--- config.mk ---
export PLATFORM = ihp-sg13g2
export DESIGN_NAME = traffic_controller_multi
export DESIGN_NICKNAME = d
export VERILOG_FILES = /design/src/rtl/traffic_controller_multi.sv
export SDC_FILE = /design/constraint.sdc
export NUM_CORES = 1
export LEC_CHECK = 0
export ABC_AREA = 1
export BUFFER_PORTS_ARGS = -buffer_cell sg13g2_buf_2
export CORE_MARGIN = 20
export CORE_UTILIZATION = 50
export CTS_CLUSTER_SIZE = 4
export DETAILED_ROUTE_END_ITERATION = 12
export GPL_ROUTABILITY_DRIVEN = 0
export HOLD_SLACK_MARGIN = 0.03
export PLACE_DENSITY = 0.83
export SLEW_MARGIN = 25
export SYNTH_ARGS = -nofsm -noshare
export SYNTH_HDL_FRONTEND = slang
export SYNTH_SLANG_ARGS = --single-unit
--- constraint.sdc ---
create_clock -name clk -period 1.2 [get_ports clk]
set_clock_uncertainty 0.15 [all_clocks]
set_input_delay 0.12 -clock clk [delete_from_list [all_inputs] [get_ports clk]]
set_output_delay 0.12 -clock clk [all_outputs]
set_load 0.02 [all_outputs]
--- src/rtl/traffic_controller_multi.sv ---
// traffic_controller_multi: main road plus NUM_SIDE side roads, latched walk phase, reprogrammable tick-based intervals.
// Defining TRAFFIC_NIGHT_FLASH_EN adds the nightMode input and the flashing night state.
module traffic_controller_multi #(
   parameter int NUM_SIDE = 2,
   parameter int TIME_W   = 4,
   parameter int TICK_DIV = 4,
   parameter int T_BASE   = 6,
   parameter int T_EXT    = 3,
   parameter int T_YEL    = 2,
   parameter int T_WALK   = 4,
   parameter int SIDX_W   = (NUM_SIDE > 1) ? $clog2(NUM_SIDE) : 1
) (
   input  logic                clk,
   input  logic                reset,
`ifdef TRAFFIC_NIGHT_FLASH_EN
   input  logic                nightMode,
`endif
   input  logic [NUM_SIDE-1:0] sensor,
   input  logic                walkRequest,
   input  logic                reprogram,
   input  logic [1:0]          extTimeSelector,
   input  logic [TIME_W-1:0]   extTimeValue,
   output logic                Rm,
   output logic                Ym,
   output logic                Gm,
   output logic [NUM_SIDE-1:0] Rs,
   output logic [NUM_SIDE-1:0] Ys,
   output logic [NUM_SIDE-1:0] Gs,
   output logic                W,
   output logic [TIME_W-1:0]   tv,
   output logic [2:0]          st,
   output logic [SIDX_W-1:0]   sel
);
   localparam int PW = (TICK_DIV > 1) ? $clog2(TICK_DIV) : 1;
   typedef enum logic [2:0] {MG = 3'd0, MY = 3'd1, WALK = 3'd2, SG = 3'd3, SY = 3'd4, FLASH = 3'd5} state_t;
   state_t state, nstate;
   logic [TIME_W-1:0] t_base, t_ext, t_yel, t_walk, tv_r, load_val, wr_val;
   logic [PW-1:0] pre;
   logic [NUM_SIDE-1:0] req, req_clr, side_on;
   logic [SIDX_W-1:0] sel_r, nxt_side, nxt_idx;
   logic wreq, wreq_clr, ext, ext_set, ext_clr, load, tick, expire, sg_go, nxt_found;
`ifdef TRAFFIC_NIGHT_FLASH_EN
   logic flash_on;
`endif
   assign tick   = pre == PW'(TICK_DIV - 1);
   assign expire = tick && tv_r == TIME_W'(1);
   assign wr_val = (extTimeValue == '0) ? TIME_W'(1) : extTimeValue;
   // round-robin: first pending side strictly after sel_r, wrapping back to sel_r last
   always_comb begin
      nxt_side  = sel_r;
      nxt_found = 1'b0;
      nxt_idx   = '0;
      for (int i = 1; i <= NUM_SIDE; i++) begin
         nxt_idx = SIDX_W'((int'(sel_r) + i) % NUM_SIDE);
         if (!nxt_found && req[nxt_idx]) begin
            nxt_found = 1'b1;
            nxt_side  = nxt_idx;
         end
      end
   end
   always_comb begin
      nstate   = state;
      load     = 1'b0;
      load_val = t_base;
      sg_go    = 1'b0;
      wreq_clr = 1'b0;
      ext_set  = 1'b0;
      ext_clr  = 1'b0;
      if (reprogram) begin
         nstate   = MG;
         load     = 1'b1;
         load_val = (extTimeSelector == 2'd0) ? wr_val : t_base;
         ext_clr  = 1'b1;
      end
`ifdef TRAFFIC_NIGHT_FLASH_EN
      else if (state == FLASH) begin
         if (tick && !nightMode) begin
            nstate   = MY;
            load     = 1'b1;
            load_val = t_yel;
         end
      end
`endif
      else if (expire) begin
         load = 1'b1;
         case (state)
            MG: begin
`ifdef TRAFFIC_NIGHT_FLASH_EN
               if (nightMode) nstate = FLASH; else
`endif
               if (|req || wreq) begin
                  nstate   = MY;
                  load_val = t_yel;
               end
            end
            MY: begin
               if (wreq) begin
                  nstate   = WALK;
                  load_val = t_walk;
                  wreq_clr = 1'b1;
               end else if (|req) begin
                  nstate = SG;
                  sg_go  = 1'b1;
               end else nstate = MG;
            end
            WALK: begin
               nstate = (|req) ? SG : MG;
               sg_go  = |req;
            end
            SG: begin
               if (sensor[sel_r] && !ext) begin
                  ext_set  = 1'b1;
                  load_val = t_ext;
               end else begin
                  nstate   = SY;
                  load_val = t_yel;
               end
            end
            SY: begin
               nstate  = MG;
               ext_clr = 1'b1;
            end
            default: nstate = MG;
         endcase
      end
   end
   assign req_clr = sg_go ? NUM_SIDE'(1) << nxt_side : '0;
   always_ff @(posedge clk or negedge reset) begin
      if (!reset) begin
         state  <= MG;
         t_base <= TIME_W'(T_BASE);
         t_ext  <= TIME_W'(T_EXT);
         t_yel  <= TIME_W'(T_YEL);
         t_walk <= TIME_W'(T_WALK);
         tv_r   <= TIME_W'(T_BASE);
         pre    <= '0;
         req    <= '0;
         wreq   <= 1'b0;
         ext    <= 1'b0;
         sel_r  <= '0;
      end else begin
         state  <= nstate;
         t_base <= (reprogram && extTimeSelector == 2'd0) ? wr_val : t_base;
         t_ext  <= (reprogram && extTimeSelector == 2'd1) ? wr_val : t_ext;
         t_yel  <= (reprogram && extTimeSelector == 2'd2) ? wr_val : t_yel;
         t_walk <= (reprogram && extTimeSelector == 2'd3) ? wr_val : t_walk;
         tv_r   <= load ? load_val : (tick && state != FLASH) ? tv_r - TIME_W'(1) : tv_r;
         pre    <= (load || tick) ? '0 : pre + PW'(1);
         req    <= (req & ~req_clr) | sensor;
         wreq   <= (wreq && !wreq_clr) || walkRequest;
         ext    <= ext_set ? 1'b1 : ext_clr ? 1'b0 : ext;
         sel_r  <= sg_go ? nxt_side : sel_r;
      end
   end
`ifdef TRAFFIC_NIGHT_FLASH_EN
   always_ff @(posedge clk or negedge reset) begin
      if (!reset) flash_on <= 1'b1;
      else flash_on <= (state != FLASH) ? 1'b1 : tick ? ~flash_on : flash_on;
   end
`endif
   assign side_on = NUM_SIDE'(1) << sel_r;
   assign Gm = state == MG;
   assign Rm = state == WALK || state == SG || state == SY;
   assign Gs = (state == SG) ? side_on : '0;
   assign Ys = (state == SY) ? side_on : '0;
   assign W  = state == WALK;
`ifdef TRAFFIC_NIGHT_FLASH_EN
   assign Ym = state == MY || (state == FLASH && flash_on);
   assign Rs = (state == FLASH) ? {NUM_SIDE{flash_on}} : ~(Gs | Ys);
`else
   assign Ym = state == MY;
   assign Rs = ~(Gs | Ys);
`endif
   assign tv  = tv_r;
   assign st  = state;
   assign sel = sel_r;
endmodule

==> out/metrics.csv, run 1 <==
stage;metric;value;unit
timing;max-fanout violation count;0;
floorplanning;die span in y;120;um
worst_setup_path;R2R depth;7;
detailed_routing;WL/cell;21.5;um
clocking;H-Tree Depth;3;
finish;fin nets;327;
place;Post-DP Area;3520;um2
worst_setup_path;crit path kind;reg -> reg;
clocking;Clock Tree Buf Depth;2;
yosys;Synthesis Warnings;1;
yosys;synthesis-stage register bit count;30;
yosys;synth cell count leaders;49 x nand2_1, 31 x inv_1, 30 x dfrbpq_1;
floorplanning;Tap Count;0;
place;port bufs;29;
yosys;cell with the most instances after synthesis;nand2_1;
global_route;pin count of the biggest net entering global routing;9;
floorplanning;Placement Rows;20;
worst_setup_path;worst setup path startpoint;st[1]$_DFFE_PN0P_;
worst_setup_path;Worst setup endpoint;req[1]$_DFF_PN0_;
worst_setup_path;Crit. End Element;flip-flop;
yosys;post-synthesis sequential area ratio;46.4;%
yosys;post-synthesis cell count;234;
timing;Slew HR;91.8;%
timing;final setup fails;3;
pwr;Worst VDD drop;4.32;mV
finish;Layout area overhead;29.0;%
detailed_routing;vias per inst;5.69;
global_route;number of antenna violations at the first check in global routing;0;
worst_setup_path;critical path required time;1.16;ns
timing;Slew Limit Fails;0;
yosys;Area contributors post-synth;dfrbpq_1 46%, nand2_1 11%, nor2_1 6.4%;
worst_setup_path;crit path DAT;1.19;ns
worst_hold_path;Hold Path Depth;3;
run_status;failing checks;setup timing;
floorplanning;# IOs;30;
finish;Finished Cell Area;4090;um2
timing;Final period util;103;%
finish;Ant. Diodes;0;
detailed_routing;DR pass1 iterations;4;
detailed_routing;overall routed net length;6870;um
floorplanning;Die X;120;um
clocking;CTS tree;done;
clocking;clock-pin slew on the worst setup and hold paths;0.04;ns
pwr;Pwr Density;695;nW/um2
timing;final hold slack;0.0450;ns
global_route;first-pass GRT wire length;10500;um
finish;area taken by multi-input logic gates;1520;um2
yosys;post-synthesis cell area;3170;um2
detailed_routing;DRC viols;0;
timing;post-layout min period;1.23;ns
worst_setup_path;maximum fanout along the worst path;6;
yosys;Yosys top cell by area;dfrbpq_1;
clocking;Worst-Skew Late Latency;0.22;ns
timing;Fin. Hold Viols;0;
worst_setup_path;Worst R2R Setup Slack;-0.03;ns
global_route;number of global-route vias before repair;1709;
finish;share of cells above drive strength 1;28.4;%
yosys;Mean Syn Cell Area;13.5;um2
finish;filler cell count;291;
clocking;Num CTS Buffers;9;
floorplanning;Floorplan Core Area;5990;um2
clocking;clock sinks;30;
worst_setup_path;Worst R2R End;req[1]$_DFF_PN0_;
detailed_routing;Iter 0 DRT Violations;140;
detailed_routing;Post-DRT Antenna Nets;0;
floorplanning;Die ar.;14300;um2
floorplanning;initial core utilization;52.9;%
global_route;GRT Util Overall;6.75;%
worst_setup_path;Reg2Reg Launch Point;st[1]$_DFFE_PN0P_;
detailed_routing;via count;1821;
finish;Reg area;1480;um2
timing;Worst Tran Pin Value;0.205;ns
global_route;total gr overflow;0;
yosys;Main synth FF type;dfrbpq_1;
worst_setup_path;crit path launch type;flip-flop;
yosys;share of the synthesized area in the top cell type;46.4;%
pwr;Lkg Pwr;146;nW
yosys;synth unique cells;24;
place;post-DP HPWL;4930;um
worst_hold_path;HP Class;in -> reg;
clocking;clock root cell;buf_4;
timing;setup ws final;-0.0321;ns
yosys;Mapped Nets;246;
timing;FMAX;812;MHz
timing;RSZ-0062 raised after global routing;yes;
run_status;outcome;finished, violations left;
job;max cap viols;0;
registers in the layout, summed over array words and instances (netlist names):
signal / count
st: 3
t_base: 4
wreq: 1
t_walk: 4
pre: 2
tv: 4
sel: 1
req: 2
t_yel: 4
ext: 1
t_ext: 4
worst min-delay path by stage:
stage / startpoint / to / slack (ns)
floorplan: reprogram / pre[0]$_DFF_PN0_ / 0.03
global placement: pre[0]$_DFF_PN0_ / pre[0]$_DFF_PN0_ / 0.10
detailed placement: pre[0]$_DFF_PN0_ / pre[0]$_DFF_PN0_ / 0.10
CTS: extTimeSelector[0] / t_yel[0]$_DFFE_PN0P_ / 0.04
global route: extTimeSelector[0] / t_yel[0]$_DFFE_PN0P_ / 0.04
finish: extTimeSelector[0] / t_yel[0]$_DFFE_PN0P_ / 0.04
placed cells by master, fill, tap and decap left out:
cell type	n
dlygate4sd3_1	10
nand3_1	14
inv_4	3
inv_2	3
dfrbpq_1	25
o21ai_1	18
buf_1	33
nor2_2	11
nor2b_1	4
nor2b_2	1
inv_1	32
buf_2	33
nor3_1	6
nand2b_2	2
dfrbpq_2	5
nor2_1	23
nand2_2	16
nand2_1	38
nor3_2	4
buf_4	11
a22oi_1	1
and3_1	1
nand2b_1	3
a21oi_1	17
mux2_1	2
a21oi_2	2
a21o_1	2
layout make-up:
cell class	instances	share of cell area [%]
clock buffers	14	4.08
clock inverters	2	0.266
inverters	36	5.32
multi-input cells	165	37.2
flip-flops and latches	30	36.2
repair buffers	73	17.0
repair_timing:
item,4_1_cts,5_1_grt
setup endpoints to repair,7,17
setup buffers,5,12
pin swaps,2,12
hold endpoints to repair,15,0
gates resized for setup,6,21
hold buffers,10,0
metal layers:
| layer | global-route usage, % | routed length, um | up-vias |
|---|---|---|---|
| Metal1 | - | - | 930 |
| Metal2 | 17.6 | 3500 | 813 |
| Metal3 | 10.3 | 2940 | 78 |
| Metal4 | 0 | 428 | 0 |
| Metal5 | 0 | 0 | - |
where the power goes:
group / total, W / internal (W) / switching [W]
logic: 0.000682 / 0.000285 / 0.000397
clock network: 0.000586 / 0.000326 / 0.000260
registers: 0.00157 / 0.00150 / 0.0000722
through the flow:
step                      setup slack, ns  instances  TNS [ns]  util, %  total power, W
final                             -0.0321        320   -0.0866     68.3         0.00284
after global placement             0.0377        277         0     58.8         0.00214
after detailed placement          0.00104        277         0     58.8         0.00215
after CTS                          0.0107        308         0     65.5         0.00279
after floorplan                    0.0419        234         0        -         0.00194
after global routing              -0.0908        320    -0.571     68.3         0.00298
critical path, cell delays in order (launching register included):
cell	delay, ns
dfrbpq_2	0.24
buf_1	0.12
nand3_1	0.15
nand2_2	0.06
nand3_1	0.09
nand2b_2	0.15
o21ai_1	0.10
nand2_1	0.05
cells by family after synthesis:
kind of cell | synth area share, %
AO/OA/AOI/OAI | 11.9
buffers and inverters | 7.90
flip-flops | 46.4
multiplexers | 1.14
AND/OR/NAND/NOR | 32.7
No activity file was read; power rests on OpenSTA's default activity.
==> run 2: changes to the inputs <==
--- a/constraint.sdc
+++ b/constraint.sdc
@@ -3,3 +3,3 @@
 set_input_delay 0.12 -clock clk [delete_from_list [all_inputs] [get_ports clk]]
 set_output_delay 0.12 -clock clk [all_outputs]
-set_load 0.02 [all_outputs]
+set_load 0.1 [all_outputs]
==> run 2 against run 1 <==
Effect of this change:
- the flow still finishes with violations (setup timing)
- sequential power about the same
- routed wire length up 1.5%
- non-clock buffer count rose by 7
- global-route usage about the same
- sequential share of layout area shrank 2.0 points
- worst hold slack improved by 0.012 ns
- worst setup slack worse by 0.038 ns
- critical path type unchanged
- critical endpoint unchanged
- highest routed layer unchanged
==> out/metrics.csv, run 2 (synthesis gave the netlist of run 1 again) <==
stage;metric;value;unit
run_status;outcome;finished, violations left;
run_status;failing checks;setup timing;
clocking;clock root cell;buf_4;
clocking;Num CTS Buffers;9;
worst_setup_path;Worst R2R End;req[1]$_DFF_PN0_;
clocking;clock sinks;30;
floorplanning;Placement Rows;20;
place;Placed Cells;279;
floorplanning;Die X;120;um
finish;area taken by multi-input logic gates;1520;um2
floorplanning;# IOs;30;
global_route;number of global-route vias before repair;1759;
floorplanning;Floorplan Core Area;5990;um2
place;post-DP HPWL;4940;um
global_route;first-pass GRT wire length;10600;um
pwr;Lkg Pwr;136;nW
worst_setup_path;crit path DAT;1.23;ns
floorplanning;initial core utilization;52.9;%
timing;final hold slack;0.0570;ns
place;Post-DP Area;3580;um2
worst_setup_path;R2R depth;7;
timing;RSZ-0062 raised after global routing;yes;
timing;final setup fails;10;
clocking;Worst-Skew Late Latency;0.22;ns
worst_setup_path;worst setup path startpoint;st[1]$_DFFE_PN0P_;
worst_setup_path;crit path launch type;flip-flop;
global_route;GRT Util Overall;6.77;%
timing;Slew Limit Fails;0;
pwr;Pwr Density;742;nW/um2
job;max cap viols;0;
floorplanning;die span in y;120;um
worst_setup_path;Worst R2R Setup Slack;-0.07;ns
pwr;Worst VDD drop;8.46;mV
worst_setup_path;Reg2Reg Launch Point;st[1]$_DFFE_PN0P_;
timing;Slew HR;90.4;%
finish;fin util;72.4;%
global_route;total gr overflow;0;
detailed_routing;DRC viols;0;
detailed_routing;WL/cell;21.3;um
pwr;Tot Pwr;0.00322;W
worst_setup_path;Crit. End Element;flip-flop;
finish;most frequent cells in the layout;43 x nand2_1, 38 x buf_1, 27 x inv_1, 25 x dfrbpq_1, 22 x buf_2;
worst_setup_path;maximum fanout along the worst path;4;
finish;Layout area overhead;36.7;%
timing;post-layout min period;1.27;ns
worst_setup_path;Worst setup endpoint;req[1]$_DFF_PN0_;
detailed_routing;vias per inst;5.50;
clocking;CTS tree;done;
finish;Final Instance Count excl. Fillers;327;
clocking;Clock Tree Buf Depth;2;
clocking;clock-pin slew on the worst setup and hold paths;0.04;ns
detailed_routing;Iter 0 DRT Violations;121;
detailed_routing;DR pass1 iterations;4;
timing;FMAX;788;MHz
detailed_routing;overall routed net length;6970;um
finish;fin nets;334;
finish;Reg area;1480;um2
timing;setup ws final;-0.0697;ns
finish;Ant. Diodes;0;
timing;max-fanout violation count;0;
detailed_routing;via count;1798;
timing;Final period util;106;%
finish;Finished Cell Area;4330;um2
timing;Worst Tran Pin Value;0.240;ns
finish;commonest non-fill, non-tap cell in the layout;nand2_1;
worst_setup_path;crit path kind;reg -> reg;
place;port bufs;29;
floorplanning;Tap Count;0;
global_route;pin count of the biggest net entering global routing;9;
global_route;number of antenna violations at the first check in global routing;0;
floorplanning;Die ar.;14300;um2
worst_hold_path;HP Class;in -> reg;
finish;share of cells above drive strength 1;29.7;%
worst_setup_path;critical path required time;1.16;ns
finish;filler cell count;282;
detailed_routing;Post-DRT Antenna Nets;0;
timing;Fin. Hold Viols;0;
clocking;H-Tree Depth;3;
-- run 2: cell count changes in the layout (fill, tap and decap cells not counted), moves of 4 or more --
cell,change
inv_2,+5
inv_1,-5
nand2_1,+5
buf_1,+5
buf_8,+11
buf_2,-11
nor2_1,-4
nor2_2,+4
nand2_2,-5
-- run 2: worst max-delay path, cell delays in order (launching register included) --
cell and delay [ns]:
dfrbpq_2 0.22, buf_1 0.13, nand3_1 0.16, nand2_2 0.07
nand3_1 0.10, nand2b_2 0.16, o21ai_1 0.11, nand2_1 0.06
-- run 2: timing repair --
item | CTS | global route
endpoints found under the setup margin | 8 | 22
endpoints found under the hold margin | 18 | 0
resized for setup | 20 | 24
hold buffers | 11 | 0
pin swaps | 7 | 13
setup buffers | 12 | 12
-- run 2: worst min-delay path by stage --
stage | end | slack, ns | cells after the start | from
2_1_floorplan | pre[0]$_DFF_PN0_ | 0.03 | 1 | reprogram
3_3_place_gp | pre[0]$_DFF_PN0_ | 0.1 | 1 | pre[0]$_DFF_PN0_
3_5_place_dp | pre[0]$_DFF_PN0_ | 0.12 | 1 | pre[0]$_DFF_PN0_
4_1_cts | t_base[0]$_DFFE_PN0P_ | 0.05 | 4 | extTimeValue[0]
5_1_grt | t_yel[0]$_DFFE_PN0P_ | 0.06 | 3 | extTimeSelector[0]
6_report | t_base[0]$_DFFE_PN0P_ | 0.06 | 4 | extTimeValue[0]
-- run 2: area by class of cell --
type / instances / share of cell area, %
timing repair buffer: 80 / 21.3
sequential: 30 / 34.1
clock inverter: 2 / 0.251
multi-input combinational: 165 / 35.1
inverter: 36 / 5.40
clock buffer: 14 / 3.85
-- run 2: where the power goes --
part / total, W / internal [W] / switching [W]
sequential: 0.00157 / 0.00150 / 0.0000719
combinational: 0.00106 / 0.000370 / 0.000695
clock: 0.000580 / 0.000325 / 0.000255
total: 0.00322 / 0.00220 / 0.00102
-- run 2: per-stage QoR --
stage          worst slack [ns]  TNS (ns)
2_1_floorplan            -0.405     -4.92
3_3_place_gp             0.0478         0
3_5_place_dp             0.0265         0
4_1_cts                 -0.0206   -0.0605
5_1_grt                  -0.143     -1.40
6_report                -0.0697    -0.281
-- run 2: per-layer routing --
metal | global-route usage, % | wire length, um | up-vias
Metal5 | 0 | 0 | -
Metal1 | - | - | 946
Metal4 | 0 | 277 | 0
Metal2 | 18.0 | 3820 | 807
Metal3 | 10.1 | 2880 | 45
==> run 3: changes to the inputs <==
==> constraint.sdc (replaced) <==
create_clock -name clk -period 1.2 [get_ports clk]
set_clock_uncertainty 0.15 [all_clocks]
set_input_delay 0.18 -clock clk [delete_from_list [all_inputs] [get_ports clk]]
set_output_delay 0.18 -clock clk [all_outputs]
set_load 0.1 [all_outputs]
==> run 3 against run 2 <==
Effect of this change:
- the run still ends with setup timing unresolved
- flip-flop and latch count unchanged
- first-iteration DRC count decreased by 21%
- clock power decreased by 1%
- routed wire length increased by 2.3%
- sequential share of layout area increased by 0.51 points
- count of clock-buffer cells in the layout decreased by 2
- total power increased by 1.1%
- non-clock buffer count unchanged
- via count increased by 2.1%
- utilization decreased by 1.1 points
- die area unchanged
- worst hold slack improved by 0.042 ns
- critical path type is now reg -> out
- largest power group unchanged
- highest routed layer unchanged
==> out/metrics.csv, run 3 (synthesis gave the netlist of run 1 again) <==
stage;metric;value;unit
run_status;outcome;finished, violations left;
run_status;failing checks;setup timing;
detailed_routing;Post-DRT Antenna Nets;0;
timing;FMAX;788;MHz
worst_setup_path;crit path kind;reg -> out;
timing;RSZ-0062 raised after global routing;yes;
global_route;number of antenna violations at the first check in global routing;0;
pwr;sequential power share;48.3;%
pwr;Tot Pwr;0.00325;W
clocking;Num CTS Buffers;9;
job;max cap viols;0;
detailed_routing;via count;1836;
detailed_routing;WL/cell;22.0;um
pwr;Pwr Density;762;nW/um2
finish;share of cells above drive strength 1;29.8;%
floorplanning;Die ar.;14300;um2
floorplanning;# IOs;30;
timing;post-layout min period;1.27;ns
worst_setup_path;WP buf/inv;3;
timing;setup_tns;-0.593;ns
worst_setup_path;Crit. End Element;output port;
clocking;H-Tree Depth;3;
timing;max-fanout violation count;0;
worst_setup_path;Crit path max-delay family;simple AND/OR/NAND/NOR gates;
worst_setup_path;CP Cell Sequence;inv_2 -> nor2_2 -> inv_4 -> nor2_2 -> nor2_2 -> buf_8;
clocking;Worst-Skew Late Latency;0.23;ns
global_route;pin count of the biggest net entering global routing;9;
detailed_routing;DR pass1 iterations;4;
floorplanning;Placement Rows;20;
worst_setup_path;Worst R2R Setup Slack;-0.06;ns
worst_setup_path;crit path launch type;flip-flop;
pwr;Worst VDD drop;5.67;mV
timing;setup ws final;-0.0684;ns
worst_setup_path;critical path required time;0.87;ns
finish;commonest non-fill, non-tap cell in the layout;nand2_1;
clocking;Clock Tree Buf Depth;2;
pwr;switching power;0.00104;W
floorplanning;Floorplan Core Area;5990;um2
timing;Worst Tran Pin Value;0.235;ns
worst_setup_path;crit path DAT;0.94;ns
timing;Final period util;106;%
pwr;switching share of power;32.0;%
pwr;Int Pwr;0.00221;W
clocking;clock root cell;buf_4;
worst_setup_path;maximum fanout along the worst path;5;
finish;fin nets;334;
finish;filler cell count;294;
clocking;CTS tree;done;
timing;Fin. Hold Viols;0;
pwr;Clk pwr share;17.6;%
worst_setup_path;max incr delay on CP;0.22;ns
pwr;combinational share of power;34.1;%
pwr;Lkg Pwr;137;nW
finish;Ant. Diodes;0;
detailed_routing;overall routed net length;7140;um
global_route;number of global-route vias before repair;1731;
worst_setup_path;slowest CP cell;dfrbpq_2;
clocking;clock-pin slew on the worst setup and hold paths;0.04;ns
clocking;clock sinks;30;
worst_setup_path;most frequent CP cell;nor2_2;
floorplanning;initial core utilization;52.9;%
detailed_routing;DRC viols;0;
finish;Layout area overhead;34.7;%
detailed_routing;vias per inst;5.65;
finish;most frequent cells in the layout;44 x nand2_1, 37 x buf_1, 28 x inv_1, 27 x buf_2, 25 x dfrbpq_1;
global_route;first-pass GRT wire length;11100;um
global_route;GRT Util Overall;7.19;%
timing;Slew Limit Fails;0;
floorplanning;Die X;120;um
worst_hold_path;HP Class;in -> reg;
detailed_routing;Iter 0 DRT Violations;95;
timing;final setup fails;18;
place;post-DP HPWL;4840;um
timing;Slew HR;90.6;%
floorplanning;Tap Count;0;
place;port bufs;29;
floorplanning;die span in y;120;um
global_route;total gr overflow;0;
[run 3: final timing paths]
| kind | from | to | depth (start not counted) |
|---|---|---|---|
| setup / recovery | st[0]$_DFFE_PN0P_ | Rs[0] | 6 |
| hold / removal | extTimeSelector[0] | t_yel[1]$_DFFE_PN1P_ | 4 |
| setup reg to reg | st[0]$_DFFE_PN0P_ | tv[0]$_DFFE_PN0P_ | 10 |
| hold reg to reg | pre[0]$_DFF_PN0_ | pre[0]$_DFF_PN0_ | 1 |
| max in group asynchronous | reset | pre[1]$_DFF_PN0_ | 3 |
| min in group asynchronous | reset | t_yel[3]$_DFFE_PN0P_ | 2 |
[run 3: metrics by stage]
step	setup WS, ns	hold slack, ns	area (um2)	std cells	util (%)
floorplan	-0.429	0.0859	3210	234	-
global placement	0.0443	0.102	3570	278	59.6
detailed placement	0.00949	0.106	3570	278	59.6
CTS	-0.0616	0.0416	4170	316	69.6
global route	-0.139	0.0811	4270	325	71.3
finish	-0.0684	0.0985	4270	325	71.3
[run 3: power by group through the flow]
stage / sequential [W] / clock, W / combinational [W]
2_1_floorplan: 0.00169 / 0 / 0.000549
3_3_place_gp: 0.00159 / 0 / 0.000838
3_5_place_dp: 0.00159 / 0 / 0.000847
4_1_cts: 0.00157 / 0.000583 / 0.00105
5_1_grt: 0.00158 / 0.000638 / 0.00118
6_report: 0.00157 / 0.000573 / 0.00111
[run 3: timing repair]
item,in CTS,in global routing
pin swaps,10,9
hold buffers,5,1
resized for setup,29,8
hold endpoints to repair,8,1
endpoints found under the setup margin,11,23
setup buffers,19,8
[run 3: tightest hold or removal path: cells and delay by family]
family	cells	cell delay [ns]
AND/OR/NAND/NOR	2	0.15
AO/OA/AOI/OAI	1	0.04
buffers and inverters	1	0.08
[run 3: per-layer routing]
metal,vias up,wire (um),GRT usage (%),part of all wire (%)
Metal2,809,3850,19.6,54
Metal3,82,2890,10.4,41
Metal5,-,0,0,0
Metal1,945,-,-,-
Metal4,0,393,0,5.5
[run 3: final cells by class]
cell class | instances | area, um2 | area share (%)
clock buffers | 12 | 152 | 3.57
clock inverters | 2 | 10.9 | 0.255
inverters | 36 | 225 | 5.27
multi-input cells | 165 | 1500 | 35.2
flip-flops and latches | 30 | 1480 | 34.6
repair buffers | 80 | 900 | 21.1
